`src/rtl/axi4_stream_initiator_type_1.sv`:
```
// Deterministic AXI4-Stream traffic source with tlast placement and optional tvalid throttling.
// Optional feature: define AXI4_STREAM_INITIATOR_TYPE_1_TID_INCR_EN to step tid per stream in LOOP mode.
module axi4_stream_initiator_type_1 #(
  parameter int    AxiStreamInitiatorIfTDataWidth         = 32,
  parameter int    AxiStreamInitiatorIfTIdWidth           = 4,
  parameter int    AxiStreamInitiatorIfTDestWidth         = 4,
  parameter int    AxiStreamInitiatorIfTId                = 0,
  parameter int    AxiStreamInitiatorIfTDest              = 0,
  parameter string AxiStreamInitiatorIfInitiatorMode      = "LOOP",
  parameter int    AxiStreamInitiatorIfCyclesActive       = 0,
  parameter int    AxiStreamInitiatorIfCyclesPause        = 0,
  parameter int    AxiStreamInitiatorIfTransfersPerPacket = 1,
  parameter int    AxiStreamInitiatorIfPacketsPerFrame    = 1,
  parameter int    AxiStreamInitiatorIfFramesPerStream    = 1,
  parameter string AxiStreamInitiatorIfTlastFlagTrigger   = "NONE"
) (
  input  logic                                      clk_m_axis_i,
  input  logic                                      rst_m_axis_ni,
  output logic                                      m_axis_tvalid_o,
  input  logic                                      m_axis_tready_i,
  output logic [AxiStreamInitiatorIfTDataWidth-1:0] m_axis_tdata_o,
  output logic                                      m_axis_tlast_o,
  output logic [AxiStreamInitiatorIfTIdWidth-1:0]   m_axis_tid_o,
  output logic [AxiStreamInitiatorIfTDestWidth-1:0] m_axis_tdest_o,
  output logic                                      m_axis_tdone_o
);

  localparam int DW = AxiStreamInitiatorIfTDataWidth;
  localparam int IW = AxiStreamInitiatorIfTIdWidth;

  localparam logic [DW-1:0] DataInit = (DW <= 8)  ? DW'(8'hA0) :
                                       (DW <= 16) ? DW'(16'h0A00) : DW'(32'hABC00B00);
  localparam logic [DW-1:0] DataIncr = (DW <= 8)  ? DW'(8'h01) :
                                       (DW <= 16) ? DW'(16'h0101) : DW'(32'h00010001);

  // Counters hold "remaining minus one"; a zero geometry parameter behaves as one.
  localparam logic [31:0] TLoad = (AxiStreamInitiatorIfTransfersPerPacket < 2) ? 32'd0 :
                                  32'(AxiStreamInitiatorIfTransfersPerPacket - 1);
  localparam logic [31:0] PLoad = (AxiStreamInitiatorIfPacketsPerFrame < 2) ? 32'd0 :
                                  32'(AxiStreamInitiatorIfPacketsPerFrame - 1);
  localparam logic [31:0] FLoad = (AxiStreamInitiatorIfFramesPerStream < 2) ? 32'd0 :
                                  32'(AxiStreamInitiatorIfFramesPerStream - 1);

  localparam bit          ThrottleEn = (AxiStreamInitiatorIfCyclesPause > 0);
  localparam logic [31:0] ActLoad    = (AxiStreamInitiatorIfCyclesActive < 1) ? 32'd1 :
                                       32'(AxiStreamInitiatorIfCyclesActive);
  localparam logic [31:0] PauseLoad  = ThrottleEn ? 32'(AxiStreamInitiatorIfCyclesPause) : 32'd0;
  localparam bit          SingleMode = (AxiStreamInitiatorIfInitiatorMode == "SINGLE");

  typedef enum logic [2:0] {
    TRIG_NONE, TRIG_TRANSFER, TRIG_PACKET, TRIG_FRAME, TRIG_STREAM
  } trig_e;

  localparam trig_e Trig = (AxiStreamInitiatorIfTlastFlagTrigger == "TRANSFER") ? TRIG_TRANSFER :
                           (AxiStreamInitiatorIfTlastFlagTrigger == "PACKET")   ? TRIG_PACKET :
                           (AxiStreamInitiatorIfTlastFlagTrigger == "FRAME")    ? TRIG_FRAME :
                           (AxiStreamInitiatorIfTlastFlagTrigger == "STREAM")   ? TRIG_STREAM :
                                                                                  TRIG_NONE;

  typedef enum logic {ST_ACTIVE, ST_PAUSE} state_e;

  state_e          state_q, state_d;
  logic            tvalid_q, tvalid_d;
  logic            done_q, done_d;
  logic [DW-1:0]   tdata_q, tdata_d;
  logic [IW-1:0]   tid_q, tid_d;
  logic [31:0]     t_q, t_d, p_q, p_d, f_q, f_d;
  logic [31:0]     act_q, act_d, pause_q, pause_d;
  logic            hs, eos;

  assign hs  = tvalid_q & m_axis_tready_i;
  assign eos = hs & (t_q == 32'd0) & (p_q == 32'd0) & (f_q == 32'd0);

  // NOTE: every signal gets a default at the top of the block so no path leaves it unassigned (no latches).
  always_comb begin
    state_d  = state_q;
    tdata_d  = tdata_q;
    tid_d    = tid_q;
    t_d      = t_q;
    p_d      = p_q;
    f_d      = f_q;
    act_d    = act_q;
    pause_d  = pause_q;
    tvalid_d = tvalid_q;

    if (hs) begin
      tdata_d = tdata_q + DataIncr;
      if (t_q != 32'd0) begin
        t_d = t_q - 32'd1;
      end else begin
        t_d = TLoad;
        if (p_q != 32'd0) begin
          p_d = p_q - 32'd1;
        end else begin
          p_d = PLoad;
          f_d = (f_q != 32'd0) ? f_q - 32'd1 : FLoad;
        end
      end
    end

    done_d = done_q | (SingleMode & eos);

`ifdef AXI4_STREAM_INITIATOR_TYPE_1_TID_INCR_EN
    if (!SingleMode && eos) tid_d = tid_q + 1'b1;
`endif

    if (!ThrottleEn) begin
      tvalid_d = ~done_d;
    end else begin
      case (state_q)
        ST_ACTIVE: begin
          if (tvalid_q && act_q != 32'd0) act_d = act_q - 32'd1;
          // Window expiry may only end the beat once it has been accepted (or was never offered).
          if ((hs || !tvalid_q) && act_d == 32'd0) begin
            state_d  = ST_PAUSE;
            pause_d  = PauseLoad;
            tvalid_d = 1'b0;
          end else begin
            tvalid_d = ~done_d;
          end
        end
        ST_PAUSE: begin
          tvalid_d = 1'b0;
          if (pause_q <= 32'd1) begin
            state_d  = ST_ACTIVE;
            act_d    = ActLoad;
            tvalid_d = ~done_q;
          end else begin
            pause_d = pause_q - 32'd1;
          end
        end
        default: state_d = ST_ACTIVE;
      endcase
    end
  end

  // NOTE: sequential state uses non-blocking assignments so all registers update together at the edge.
  always_ff @(posedge clk_m_axis_i or negedge rst_m_axis_ni) begin
    if (!rst_m_axis_ni) begin
      state_q  <= ST_ACTIVE;
      tvalid_q <= 1'b0;
      done_q   <= 1'b0;
      tdata_q  <= DataInit;
      tid_q    <= IW'(AxiStreamInitiatorIfTId);
      t_q      <= TLoad;
      p_q      <= PLoad;
      f_q      <= FLoad;
      act_q    <= ActLoad;
      pause_q  <= 32'd0;
    end else begin
      state_q  <= state_d;
      tvalid_q <= tvalid_d;
      done_q   <= done_d;
      tdata_q  <= tdata_d;
      tid_q    <= tid_d;
      t_q      <= t_d;
      p_q      <= p_d;
      f_q      <= f_d;
      act_q    <= act_d;
      pause_q  <= pause_d;
    end
  end

  always_comb begin
    m_axis_tlast_o = 1'b0;
    case (Trig)
      TRIG_TRANSFER: m_axis_tlast_o = 1'b1;
      TRIG_PACKET:   m_axis_tlast_o = (t_q == 32'd0);
      TRIG_FRAME:    m_axis_tlast_o = (t_q == 32'd0) && (p_q == 32'd0);
      TRIG_STREAM:   m_axis_tlast_o = (t_q == 32'd0) && (p_q == 32'd0) && (f_q == 32'd0);
      default:       m_axis_tlast_o = 1'b0;
    endcase
  end

  assign m_axis_tvalid_o = tvalid_q;
  assign m_axis_tdata_o  = tdata_q;
  assign m_axis_tid_o    = tid_q;
  assign m_axis_tdest_o  = AxiStreamInitiatorIfTDestWidth'(AxiStreamInitiatorIfTDest);
  assign m_axis_tdone_o  = done_q;

endmodule

```
`config.mk`:
```
export PLATFORM = asap7
export DESIGN_NAME = axi4_stream_initiator_type_1
export DESIGN_NICKNAME = d
export VERILOG_FILES = /design/src/rtl/axi4_stream_initiator_type_1.sv
export SDC_FILE = /design/constraint.sdc
export NUM_CORES = 1
export LEC_CHECK = 0
export BUFFER_PORTS_ARGS = -buffer_cell BUFx2_ASAP7_75t_R
export CAP_MARGIN = 20
export CELL_PAD_IN_SITES_DETAIL_PLACEMENT = 0
export CELL_PAD_IN_SITES_GLOBAL_PLACEMENT = 2
export CORE_ASPECT_RATIO = 0.5
export CORE_MARGIN = 1.2
export CORE_UTILIZATION = 37
export CORNER = WC
export CTS_BUF_LIST = BUFx8_ASAP7_75t_R
export DETAILED_ROUTE_END_ITERATION = 6
export MAX_ROUTING_LAYER = M5
export PLACE_DENSITY_LB_ADDON = 0.08
export SYNTH_ARGS = -nofsm -noshare
export SYNTH_HDL_FRONTEND = slang
export SYNTH_SLANG_ARGS = --single-unit
```
`constraint.sdc`:
```
# times in ps, capacitances in fF
create_clock -name clk_m_axis_i -period 530 [get_ports clk_m_axis_i]
set_clock_uncertainty 10 [all_clocks]
set_input_delay 106 -clock clk_m_axis_i [delete_from_list [all_inputs] [get_ports clk_m_axis_i]]
set_output_delay 106 -clock clk_m_axis_i [all_outputs]
set_load 1 [all_outputs]
```
# Word level (Yosys, flattened, before mapping)
# Index checks and enable logic that the tools add are counted.
# totals
regBits	33
output_inout_bits	43
word_cells	4
in_bits	3
# op_classes
n_bitwise	1
addsub	1
# ops
op	count
$add 32x17->32 const B	1
$and 1x1->1	1

# Depth between registers and ports, before layout
# Gate-level depths: netlist of the first run.
# logic_depth
depth_word	1
depth_mapped	6
depth_no_buf	5

# Worst setup path before layout of the first run
# OpenSTA, ideal clock, no wires.
# synth_timing
path_kind	reg2reg
from	register tdata_q[5], in the netlist m_axis_tdata_o[5]
to	register tdata_q[26], in the netlist m_axis_tdata_o[26]
synth_period_minus_slack_ps	441.9
path_stages_with_launch	6
setup_ps	37.6
required_time_ps	482.4
slack_ps	88.1
arrival_ps	394.4
path_cell_list	DFFASRHQNx1 > OR4x1 > OR4x1 > OA22x2 > OR5x1 > XNOR2x1
# synth_between
elab_chain_len	1
# synth_rtl
element	line_no	source
start: declaration	65	logic [DW-1:0] tdata_q, tdata_d;
start signal: assignment	143	tdata_q <= DataInit;
start signal: assignment	154	tdata_q <= tdata_d;
$add 32x17->32	87	tdata_d = tdata_q + DataIncr;
# No other way between the ends.
# A chain may end at the register's enable or synchronous reset.

# Worst setup path after layout of the first run
# Ends and elaborated chain as after synthesis.

==> results of run 1 <==
[power groups by stage]
stage,clock network [mW],registers [mW],logic (mW)
4_1_cts,0.0490,0.0888,0.0845
5_1_grt,0.0515,0.0904,0.0890
3_5_place_dp,0,0.0898,0.0840
6_report,0.0481,0.0886,0.0832
2_1_floorplan,0,0.0899,0.0552
3_3_place_gp,0,0.0899,0.0836
[worst max-delay path, cell delays in order (launching register included)]
cell and delay [ps]:
DFFASRHQNx1 117, OR4x1 79, OR4x1 75, OA22x2 49
OR5x1 81, XNOR2x1 21
[state kept, by name, summed over array words and instances (netlist names)]
register	count
m_axis_tdata_o	32
m_axis_tvalid_o	1
[per-stage QoR]
| step | util [%] | setup WS [ps] | hold WS (ps) | power (mW) | cells |
|---|---|---|---|---|---|
| 6_report | 47.8 | 65.0 | 58.4 | 0.220 | 292 |
| 3_3_place_gp | 46.2 | 71.9 | 87.8 | 0.173 | 284 |
| 4_1_cts | 47.8 | 65.1 | 59.3 | 0.222 | 292 |
| 3_5_place_dp | 46.2 | 68.2 | 89.4 | 0.174 | 284 |
| 2_1_floorplan | - | 88.1 | 53.2 | 0.145 | 215 |
| 5_1_grt | 47.8 | 52.3 | 59.8 | 0.231 | 292 |
[worst max path at each step]
stage                 startpoint                 end  slack (ps)  cells after the start
3_3_place_gp   m_axis_tdata_o[9]  m_axis_tdata_o[26]          72                      5
2_1_floorplan  m_axis_tdata_o[5]  m_axis_tdata_o[26]          88                      5
4_1_cts        m_axis_tdata_o[5]  m_axis_tdata_o[26]          65                      5
6_report       m_axis_tdata_o[5]  m_axis_tdata_o[26]          65                      5
5_1_grt        m_axis_tdata_o[5]  m_axis_tdata_o[26]          52                      5
3_5_place_dp   m_axis_tdata_o[5]  m_axis_tdata_o[26]          68                      5
[cells by family after synthesis]
family | Yosys count
other | 2
xor gates and xnor gates | 26
and+or+nand+nor | 55
AOI/OAI and AO/OA | 11
DFF | 33
buffers and inverters | 46
[final cells by class]
type / count / area share (%)
Sequential cell: 33 / 39.4
Tie cell: 44 / 6.06
Timing Repair Buffer: 39 / 8.99
Clock buffer: 5 / 2.75
Multi-Input combinational cell: 92 / 33.7
Tap cell: 42 / 3.85
Clock inverter: 3 / 0.642
Inverter: 34 / 4.68
[placed cells by master, fill, tap and decap left out, drive strengths merged]
cell	netlist	routed
OR3	19	19
OA21	3	3
INV	34	37
BUF	12	44
DFFASRHQN	33	33
OAI21	3	3
NOR2	4	4
OA22	1	1
AND2	4	4
XNOR2	26	26
AOI21	2	2
NAND2	1	1
TIELO	1	10
OR5	3	3
OA211	1	1
OR4	18	18
OA33	1	1
OR2	6	6
TIEHI	1	34
[synth_stat cells]
cell type	count	area share (%)
NAND2x1	1	0.34
DFFASRHQNx1	33	49
OR4x1	18	7.2
TIEHIx1	1	0.17
TIELOx1	1	0.17
AND2x2	4	1.4
NOR2x1	4	1.4
OA33x2	1	0.57
XNOR2x1	5	3.4
OA22x2	1	0.57
BUFx3	1	0.34
INVx1	34	5.8
OA211x2	1	0.45
OR5x1	3	1.4
BUFx2	11	3.1
OR2x2	6	2.0
XNOR2x2	21	13
OAI21x1	3	1.4
OR3x1	19	6.5
AOI21x1	2	0.91
OA21x2	3	1.2
[routing by layer]
metal	share of wire, %	vias up	global-route usage, %
M3	41	92	9.42
M5	4.5	0	2.29
M4	6.5	25	2.25
M7	0	-	-
M1	-	652	-
M2	48	980	14.2
M6	0	0	-
==> flow_metrics.env, run 1 <==
export IMPL_synthCells=173
export IMPL_ff2ff_path_depth=5
export IMPL_drc=0
export IMPL_overflow=0
export IMPL_grt_pass1_vias=1675
export IMPL_swShare_pct=34.3
export IMPL_min_path_type="primary input to asynchronous set/reset pin"
export IMPL_hold_viol=0
export IMPL_htreeDepth=2
export IMPL_dr_wl_m3_microns=208
export IMPL_clock_latency_ps=68
export IMPL_clk_path_buf_depth=2
export IMPL_dr_first_iter_drc_count=63
export IMPL_grt_first_pass_wirelength_microns=818
export IMPL_reg2reg_slack_ps=65
export IMPL_synth_cell_types=21
export IMPL_clkTransAtPathRegs_ps=23
export IMPL_wl_per_cell_microns=1.75
export IMPL_yosysSeqAreaShare_pct=48.7
export IMPL_initial_core_util_pct=38.6
export IMPL_nets=252
export IMPL_p_comb_share_pct=37.8
export IMPL_antennaDiodeCount=0
export IMPL_synth_fa_ha_area_share_pct=0
export IMPL_holdBufCountCts=0
export IMPL_cp_required_ps=556
export IMPL_portBuffers=35
export IMPL_avgSynthCellArea_sq_um=0.148
export IMPL_die_area_sq_um=118
export IMPL_ys_seq_elements=33
export IMPL_dieWidth_microns=14.2
export IMPL_cts_tree="built"
export IMPL_syn_area_sq_um=25.7
export IMPL_cap_viol_max_count=0
export IMPL_finalWorstPathRequiredPeriod_ps=465
export IMPL_via_per_inst=5.99
export IMPL_post_cts_resized=0
export IMPL_cp_end_kind="flip-flop"
export IMPL_synth_warnings=1
export IMPL_via_count=1749
export IMPL_cts_setup_buffers=0
export IMPL_intPower_mw=0.144
export IMPL_place_hpwl_microns=400
export IMPL_pin_count=46
export IMPL_totalWireLength_microns=510
export IMPL_power_switching_mw=0.0754
export IMPL_synth_xor_xnor_area_share_pct=16.5
export IMPL_antenna_left=0
export IMPL_track_usage_pct=7.43
export IMPL_fillers=401
export IMPL_die_h_microns=8.29
export IMPL_p_seq_share_pct=40.3
export IMPL_rr_startpoint="m_axis_tdata_o[5]"
export IMPL_post_route_period_util_pct=87.7
export IMPL_rows=21
export IMPL_ir_worst_vdd_mv=1.81
export IMPL_synth_comb_area_leader="simple AND/OR/NAND/NOR gates"
export IMPL_p_per_area_mw_per_mm2=6920
export IMPL_power_frac_clock_pct=21.9
export IMPL_numCtsBuffers=5
export IMPL_setup_tns_ps=0
export IMPL_gp_congestion=0.587
export IMPL_drive_gt1_share_pct=33.6
export IMPL_final_cell_area_sq_um=31.8
export IMPL_area_growth_pct=23.8
export IMPL_status="completed"
export IMPL_grt_max_degree=22
export IMPL_yosys_area_share_simple_pct=20.1
export IMPL_criticalPathCategory="flip-flop to flip-flop"
export IMPL_r2r_end="m_axis_tdata_o[26]"
export IMPL_power_leakage_nw=286
export IMPL_seq_area_sq_um=12.5
export IMPL_setup_viol_count_final=0
export IMPL_worst_pin_slew_ps=175
export IMPL_cts_sinks=33
export IMPL_rsz0062_at_grt="false"
export IMPL_critPathMaxFanout=5
export IMPL_slew_viol_final=0
export IMPL_multi_input_area_sq_um=10.7
export IMPL_relSlewSlack_pct=45.2
export IMPL_synth_compound_area_share_pct=5.05
export IMPL_m2_length_microns=245
export IMPL_drt_first_pass_iters=2
export IMPL_startpoint_type="flip-flop"
export IMPL_arrival_ps=491
export IMPL_ctsRootBufferMaster="BUFx8"
export IMPL_place_area_sq_um=30.7
export IMPL_fmax_mhz=2150
export IMPL_fp_coreArea_sq_um=66.4
export IMPL_dr_wl_m4_microns=33
No activity file was read; power rests on OpenSTA's default activity.
==> inputs of run 2 (changes only) <==
BUFFER_PORTS_ARGS = -buffer_cell BUFx3_ASAP7_75t_R   (was -buffer_cell BUFx2_ASAP7_75t_R)
SLEW_MARGIN = 20   (was not set)
==> run 2 against run 1 <==
Compared with the run above: final area grew 2.0%; clock-buffer cell count is 2 higher; first-iteration DRC count fell by 59%; core utilization rose by 0.94 points; maximum frequency is 0.18% higher; clock power up 14%; worst hold slack got worse by 4.1 ps; sequential share of layout area decreased by 0.76 points; final cell count down 0.34%; largest power group unchanged.
==> flow_metrics.env, run 2 (synthesized netlist as in run 1, its figures left out) <==
export IMPL_status="completed"
export IMPL_path_delay_family="simple AND/OR/NAND/NOR gates"
export IMPL_clock_latency_ps=67
export IMPL_power_leakage_nw=311
export IMPL_cts_setup_buffers=0
export IMPL_setup_tns_ps=0
export IMPL_place_hpwl_microns=386
export IMPL_nets=251
export IMPL_area_growth_pct=26.2
export IMPL_drt_first_pass_iters=3
export IMPL_fillers=376
export IMPL_antennaDiodeCount=0
export IMPL_min_path_type="primary input to asynchronous set/reset pin"
export IMPL_wl_per_cell_microns=1.69
export IMPL_totalWireLength_microns=491
export IMPL_htreeDepth=2
export IMPL_seq_area_sq_um=12.5
export IMPL_hold_viol=0
export IMPL_overflow=0
export IMPL_via_per_inst=5.88
export IMPL_fmax_mhz=2150
export IMPL_relSlewSlack_pct=44.1
export IMPL_slew_viol_final=0
export IMPL_startpoint_type="flip-flop"
export IMPL_dieWidth_microns=14.2
export IMPL_die_h_microns=8.29
export IMPL_gp_congestion=0.596
export IMPL_track_usage_pct=7.23
export IMPL_p_total_mw=0.233
export IMPL_drive_gt1_share_pct=33.3
export IMPL_mostFrequentLayoutCells="BUFx3 (35), INVx1 (34), TIEHIx1 (34), DFFASRHQNx1 (33), XNOR2x2 (21)"
export IMPL_critPathMaxFanout=5
export IMPL_cap_viol_max_count=0
export IMPL_cpPeakStageDelay_ps=115
export IMPL_path_buf_inv=0
export IMPL_post_cts_resized=0
export IMPL_cts_tree="built"
export IMPL_dr_first_iter_drc_count=26
export IMPL_pin_count=46
export IMPL_cp_required_ps=555
export IMPL_rows=21
export IMPL_crit_slowest_cell="DFFASRHQNx1"
export IMPL_crit_chain="OR4x1 > OR4x1 > OA22x2 > OR5x1 > XNOR2x1"
export IMPL_clkTransAtPathRegs_ps=21
export IMPL_ctsRootBufferMaster="BUFx8"
export IMPL_portBuffers=35
export IMPL_clk_path_buf_depth=2
export IMPL_numCtsBuffers=5
export IMPL_drc=0
export IMPL_cts_sinks=33
export IMPL_post_route_period_util_pct=87.6
export IMPL_setup_viol_count_final=0
export IMPL_criticalPathCategory="flip-flop to flip-flop"
export IMPL_path_common_cell="OR4x1"
export IMPL_ir_worst_vdd_mv=2.07
export IMPL_p_per_area_mw_per_mm2=7180
export IMPL_finalWorstPathRequiredPeriod_ps=464
export IMPL_largest_reg_flops=32
export IMPL_grt_max_degree=34
export IMPL_multi_input_area_sq_um=10.7
export IMPL_final_common_cell="BUFx3"
export IMPL_via_count=1710
export IMPL_fp_coreArea_sq_um=66.4
export IMPL_arrival_ps=489
export IMPL_die_area_sq_um=118
export IMPL_initial_core_util_pct=38.6
export IMPL_rsz0062_at_grt="false"
export IMPL_grt_pass1_vias=1662
export IMPL_holdBufCountCts=0
export IMPL_worst_pin_slew_ps=179
export IMPL_cp_end_kind="flip-flop"
export IMPL_antenna_left=0
export IMPL_grt_first_pass_wirelength_microns=817
-- run 2: changes by cell type in the layout (fill, tap and decap cells not counted) --
cell / previous run / this run
INVx2: 2 / 1
BUFx2: 38 / 3
BUFx8: 5 / 7
BUFx3: 1 / 35
INVx4: 1 / 0
-- run 2: final cells by class --
class                   instances  area share, %
tie cells                      44           5.94
multi-input cells              92           33.0
repair buffers                 38           10.1
well taps                      42           3.78
clock inverters                 1          0.180
clock buffers                   7           3.78
flip-flops and latches         33           38.6
inverters                      34           4.59
-- run 2: report_power, final --
group | switching, mW | leakage [nW] | internal (mW)
logic | 0.0382 | 210 | 0.0506
clock network | 0.0196 | 23.8 | 0.0353
registers | 0.0163 | 77.2 | 0.0727
total | 0.0740 | 311 | 0.158
-- run 2: path summary, 6_finish.rpt --
check | startpoint | endpoint | slack, ps | depth (start not counted)
max reg2reg | m_axis_tdata_o[5] | m_axis_tdata_o[26] | 66 | 5
max | m_axis_tdata_o[5] | m_axis_tdata_o[26] | 66 | 5
min | rst_m_axis_ni | m_axis_tdata_o[30] | 54 | 1
min in group clk_m_axis_i | m_axis_tdata_o[11] | m_axis_tdata_o[11] | 89 | 1
max in group asynchronous | rst_m_axis_ni | m_axis_tdata_o[11] | 368 | 1
min reg2reg | m_axis_tdata_o[11] | m_axis_tdata_o[11] | 89 | 1
-- run 2: stage by stage --
| stage | util [%] | setup slack, ps | std cells | instance area [sq um] | hold slack, ps |
|---|---|---|---|---|---|
| final | 48.8 | 65.8 | 291 | 32.4 | 54.2 |
| after global routing | 48.8 | 55.0 | 291 | 32.4 | 58.0 |
| after CTS | 48.8 | 66.8 | 291 | 32.4 | 56.9 |
| after detailed placement | 46.9 | 70.0 | 283 | 31.1 | 89.6 |
| after global placement | 46.9 | 72.2 | 283 | 31.1 | 87.2 |
| after floorplan | - | 88.1 | 215 | 27.5 | 53.2 |
-- run 2: layer usage --
metal	track usage [%]	routed length (microns)	part of all wire (%)
M3	9.10	199	41
M7	-	0	0
M2	14.1	237	48
M6	-	0	0
M4	2.25	33	6.7
M5	1.99	21	4.3
==> inputs of run 3 (changes only) <==
CORE_UTILIZATION = 40   (was 37)
SKIP_CTS_REPAIR_TIMING = 1   (was not set)
clock period = 550 ps   (was 530 ps; I/O delays follow)
==> run 3 against run 2 <==
Compared with the run above: setup slack improved by 23 ps; flip-flop and latch count did not move; sequential share of layout area rose by 0.39 points; final area fell by 0.99%; critical path depth did not move; routed wire length rose by 0.41%; die area fell by 5.8%; maximum frequency rose by 0.69%; first-iteration DRC count rose by 19%; clock power fell by 14%; final cell count fell by 1.4%; register-to-register slack improved by 23 ps.
==> flow_metrics.env, run 3 (synthesized netlist as in run 1, its figures left out) <==
export IMPL_status="completed"
export IMPL_wl_per_cell_microns=1.72
export IMPL_pin_count=46
export IMPL_die_area_sq_um=111
export IMPL_largest_reg_flops=32
export IMPL_hold_viol=0
export IMPL_cap_viol_max_count=0
export IMPL_dr_first_iter_drc_count=31
export IMPL_intPower_mw=0.147
export IMPL_grt_pass1_vias=1683
export IMPL_finalWorstPathRequiredPeriod_ps=461
export IMPL_fp_coreArea_sq_um=60.9
export IMPL_whs_ps=61.4
export IMPL_place_hpwl_microns=378
export IMPL_power_leakage_nw=306
export IMPL_gp_congestion=0.625
export IMPL_crit_chain="OR4x1 > OR4x1 > OA22x2 > OR5x1 > XNOR2x1"
export IMPL_via_count=1775
export IMPL_cts_tree="built"
export IMPL_path_common_cell="OR4x1"
export IMPL_cp_required_ps=575
export IMPL_overflow=0
export IMPL_rows=20
export IMPL_clock_latency_ps=66
export IMPL_dp_slack_ps=89.9
export IMPL_totalWireLength_microns=493
export IMPL_ctsRootBufferMaster="BUFx8"
export IMPL_relSlewSlack_pct=45.0
export IMPL_dieWidth_microns=13.7
export IMPL_final_util_pct=52.7
export IMPL_final_cells=287
export IMPL_path_buf_inv=0
export IMPL_rsz0062_at_grt="false"
export IMPL_path_delay_family="simple AND/OR/NAND/NOR gates"
export IMPL_power_frac_clock_pct=21.7
export IMPL_post_route_period_util_pct=83.8
export IMPL_portBuffers=35
export IMPL_min_path_type="primary input to asynchronous set/reset pin"
export IMPL_clk_path_buf_depth=2
export IMPL_ir_worst_vdd_mv=2.93
export IMPL_die_h_microns=8.07
export IMPL_drt_first_pass_iters=3
export IMPL_via_per_inst=6.18
export IMPL_swShare_pct=32.3
export IMPL_fillers=355
export IMPL_antennaDiodeCount=0
export IMPL_p_per_area_mw_per_mm2=6800
export IMPL_crit_slowest_cell="DFFASRHQNx1"
export IMPL_cpPeakStageDelay_ps=116
export IMPL_criticalPathCategory="flip-flop to flip-flop"
export IMPL_antenna_left=0
export IMPL_drive_gt1_share_pct=32.4
export IMPL_dr_wl_m4_microns=46
export IMPL_nets=250
export IMPL_p_comb_share_pct=38.5
export IMPL_setup_tns_ps=0
export IMPL_cp_end_kind="flip-flop"
export IMPL_p_seq_share_pct=39.7
export IMPL_fmax_mhz=2170
export IMPL_clkTransAtPathRegs_ps=21
export IMPL_initial_core_util_pct=42.1
export IMPL_grt_first_pass_wirelength_microns=804
export IMPL_area_growth_pct=25.0
export IMPL_power_switching_mw=0.0705
export IMPL_numCtsBuffers=5
export IMPL_slew_viol_final=0
export IMPL_m2_length_microns=222
export IMPL_arrival_ps=486
export IMPL_dp_cells=280
export IMPL_worst_pin_slew_ps=176
export IMPL_startpoint_type="flip-flop"
export IMPL_grt_max_degree=34
export IMPL_setup_ws_ps=89.0
export IMPL_htreeDepth=2
export IMPL_critPathMaxFanout=5
export IMPL_track_usage_pct=7.27
export IMPL_mostFrequentLayoutCells="INVx1 (35), BUFx3 (35), TIEHIx1 (34), DFFASRHQNx1 (33), XNOR2x2 (21)"
export IMPL_dr_wl_m3_microns=204
export IMPL_cts_sinks=33
export IMPL_setup_viol_count_final=0
export IMPL_drc=0
[run 3: changes by cell type in the layout (fill, tap and decap cells not counted)]
cell and delta:
BUFx8 -1, BUFx2 -1, INVx1 +1, INVx2 -1
[run 3: cell type report]
| type | count | area, sq um | share of cell area [%] |
|---|---|---|---|
| Clock buffer | 6 | 1.05 | 3.27 |
| Clock inverter | 1 | 0.0437 | 0.136 |
| Inverter | 34 | 1.49 | 4.63 |
| Multi-Input combinational cell | 92 | 10.7 | 33.3 |
| Sequential cell | 33 | 12.5 | 39.0 |
| Tap cell | 40 | 1.17 | 3.63 |
| Tie cell | 44 | 1.92 | 6.00 |
| Timing Repair Buffer | 37 | 3.21 | 10.0 |
[run 3: final timing paths]
| kind | start | to | slack, ps | cells past startpoint |
|---|---|---|---|---|
| setup / recovery | m_axis_tdata_o[5] | m_axis_tdata_o[26] | 89 | 5 |
| hold / removal | rst_m_axis_ni | m_axis_tdata_o[28] | 61 | 1 |
| hold reg to reg | m_axis_tdata_o[11] | m_axis_tdata_o[11] | 88 | 1 |
| setup reg to reg | m_axis_tdata_o[5] | m_axis_tdata_o[26] | 89 | 5 |
| min in group clk_m_axis_i | m_axis_tdata_o[11] | m_axis_tdata_o[11] | 88 | 1 |
| max in group asynchronous | rst_m_axis_ni | m_axis_tdata_o[9] | 384 | 1 |
[run 3: per-stage QoR]
| stage | total power [mW] | area, sq um |
|---|---|---|
| CTS | 0.220 | 32.1 |
| detailed placement | 0.172 | 31.0 |
| floorplan | 0.140 | 27.5 |
| global route | 0.228 | 32.1 |
| global placement | 0.172 | 31.0 |
| finish | 0.218 | 32.1 |
[run 3: power groups by stage]
stage	Combinational, mW	Sequential [mW]	Clock, mW
2_1_floorplan	0.0532	0.0866	0
3_3_place_gp	0.0843	0.0873	0
3_5_place_dp	0.0846	0.0873	0
4_1_cts	0.0850	0.0866	0.0479
5_1_grt	0.0894	0.0884	0.0502
6_report	0.0840	0.0867	0.0474
[run 3: metal layers]
metal	GRT usage, %	vias up	part of all wire, %
M5	1.84	0	4.1
M1	-	647	-
M7	-	-	0
M4	2.57	22	9.3
M6	-	0	0
M3	9.80	121	41
M2	13.3	985	45
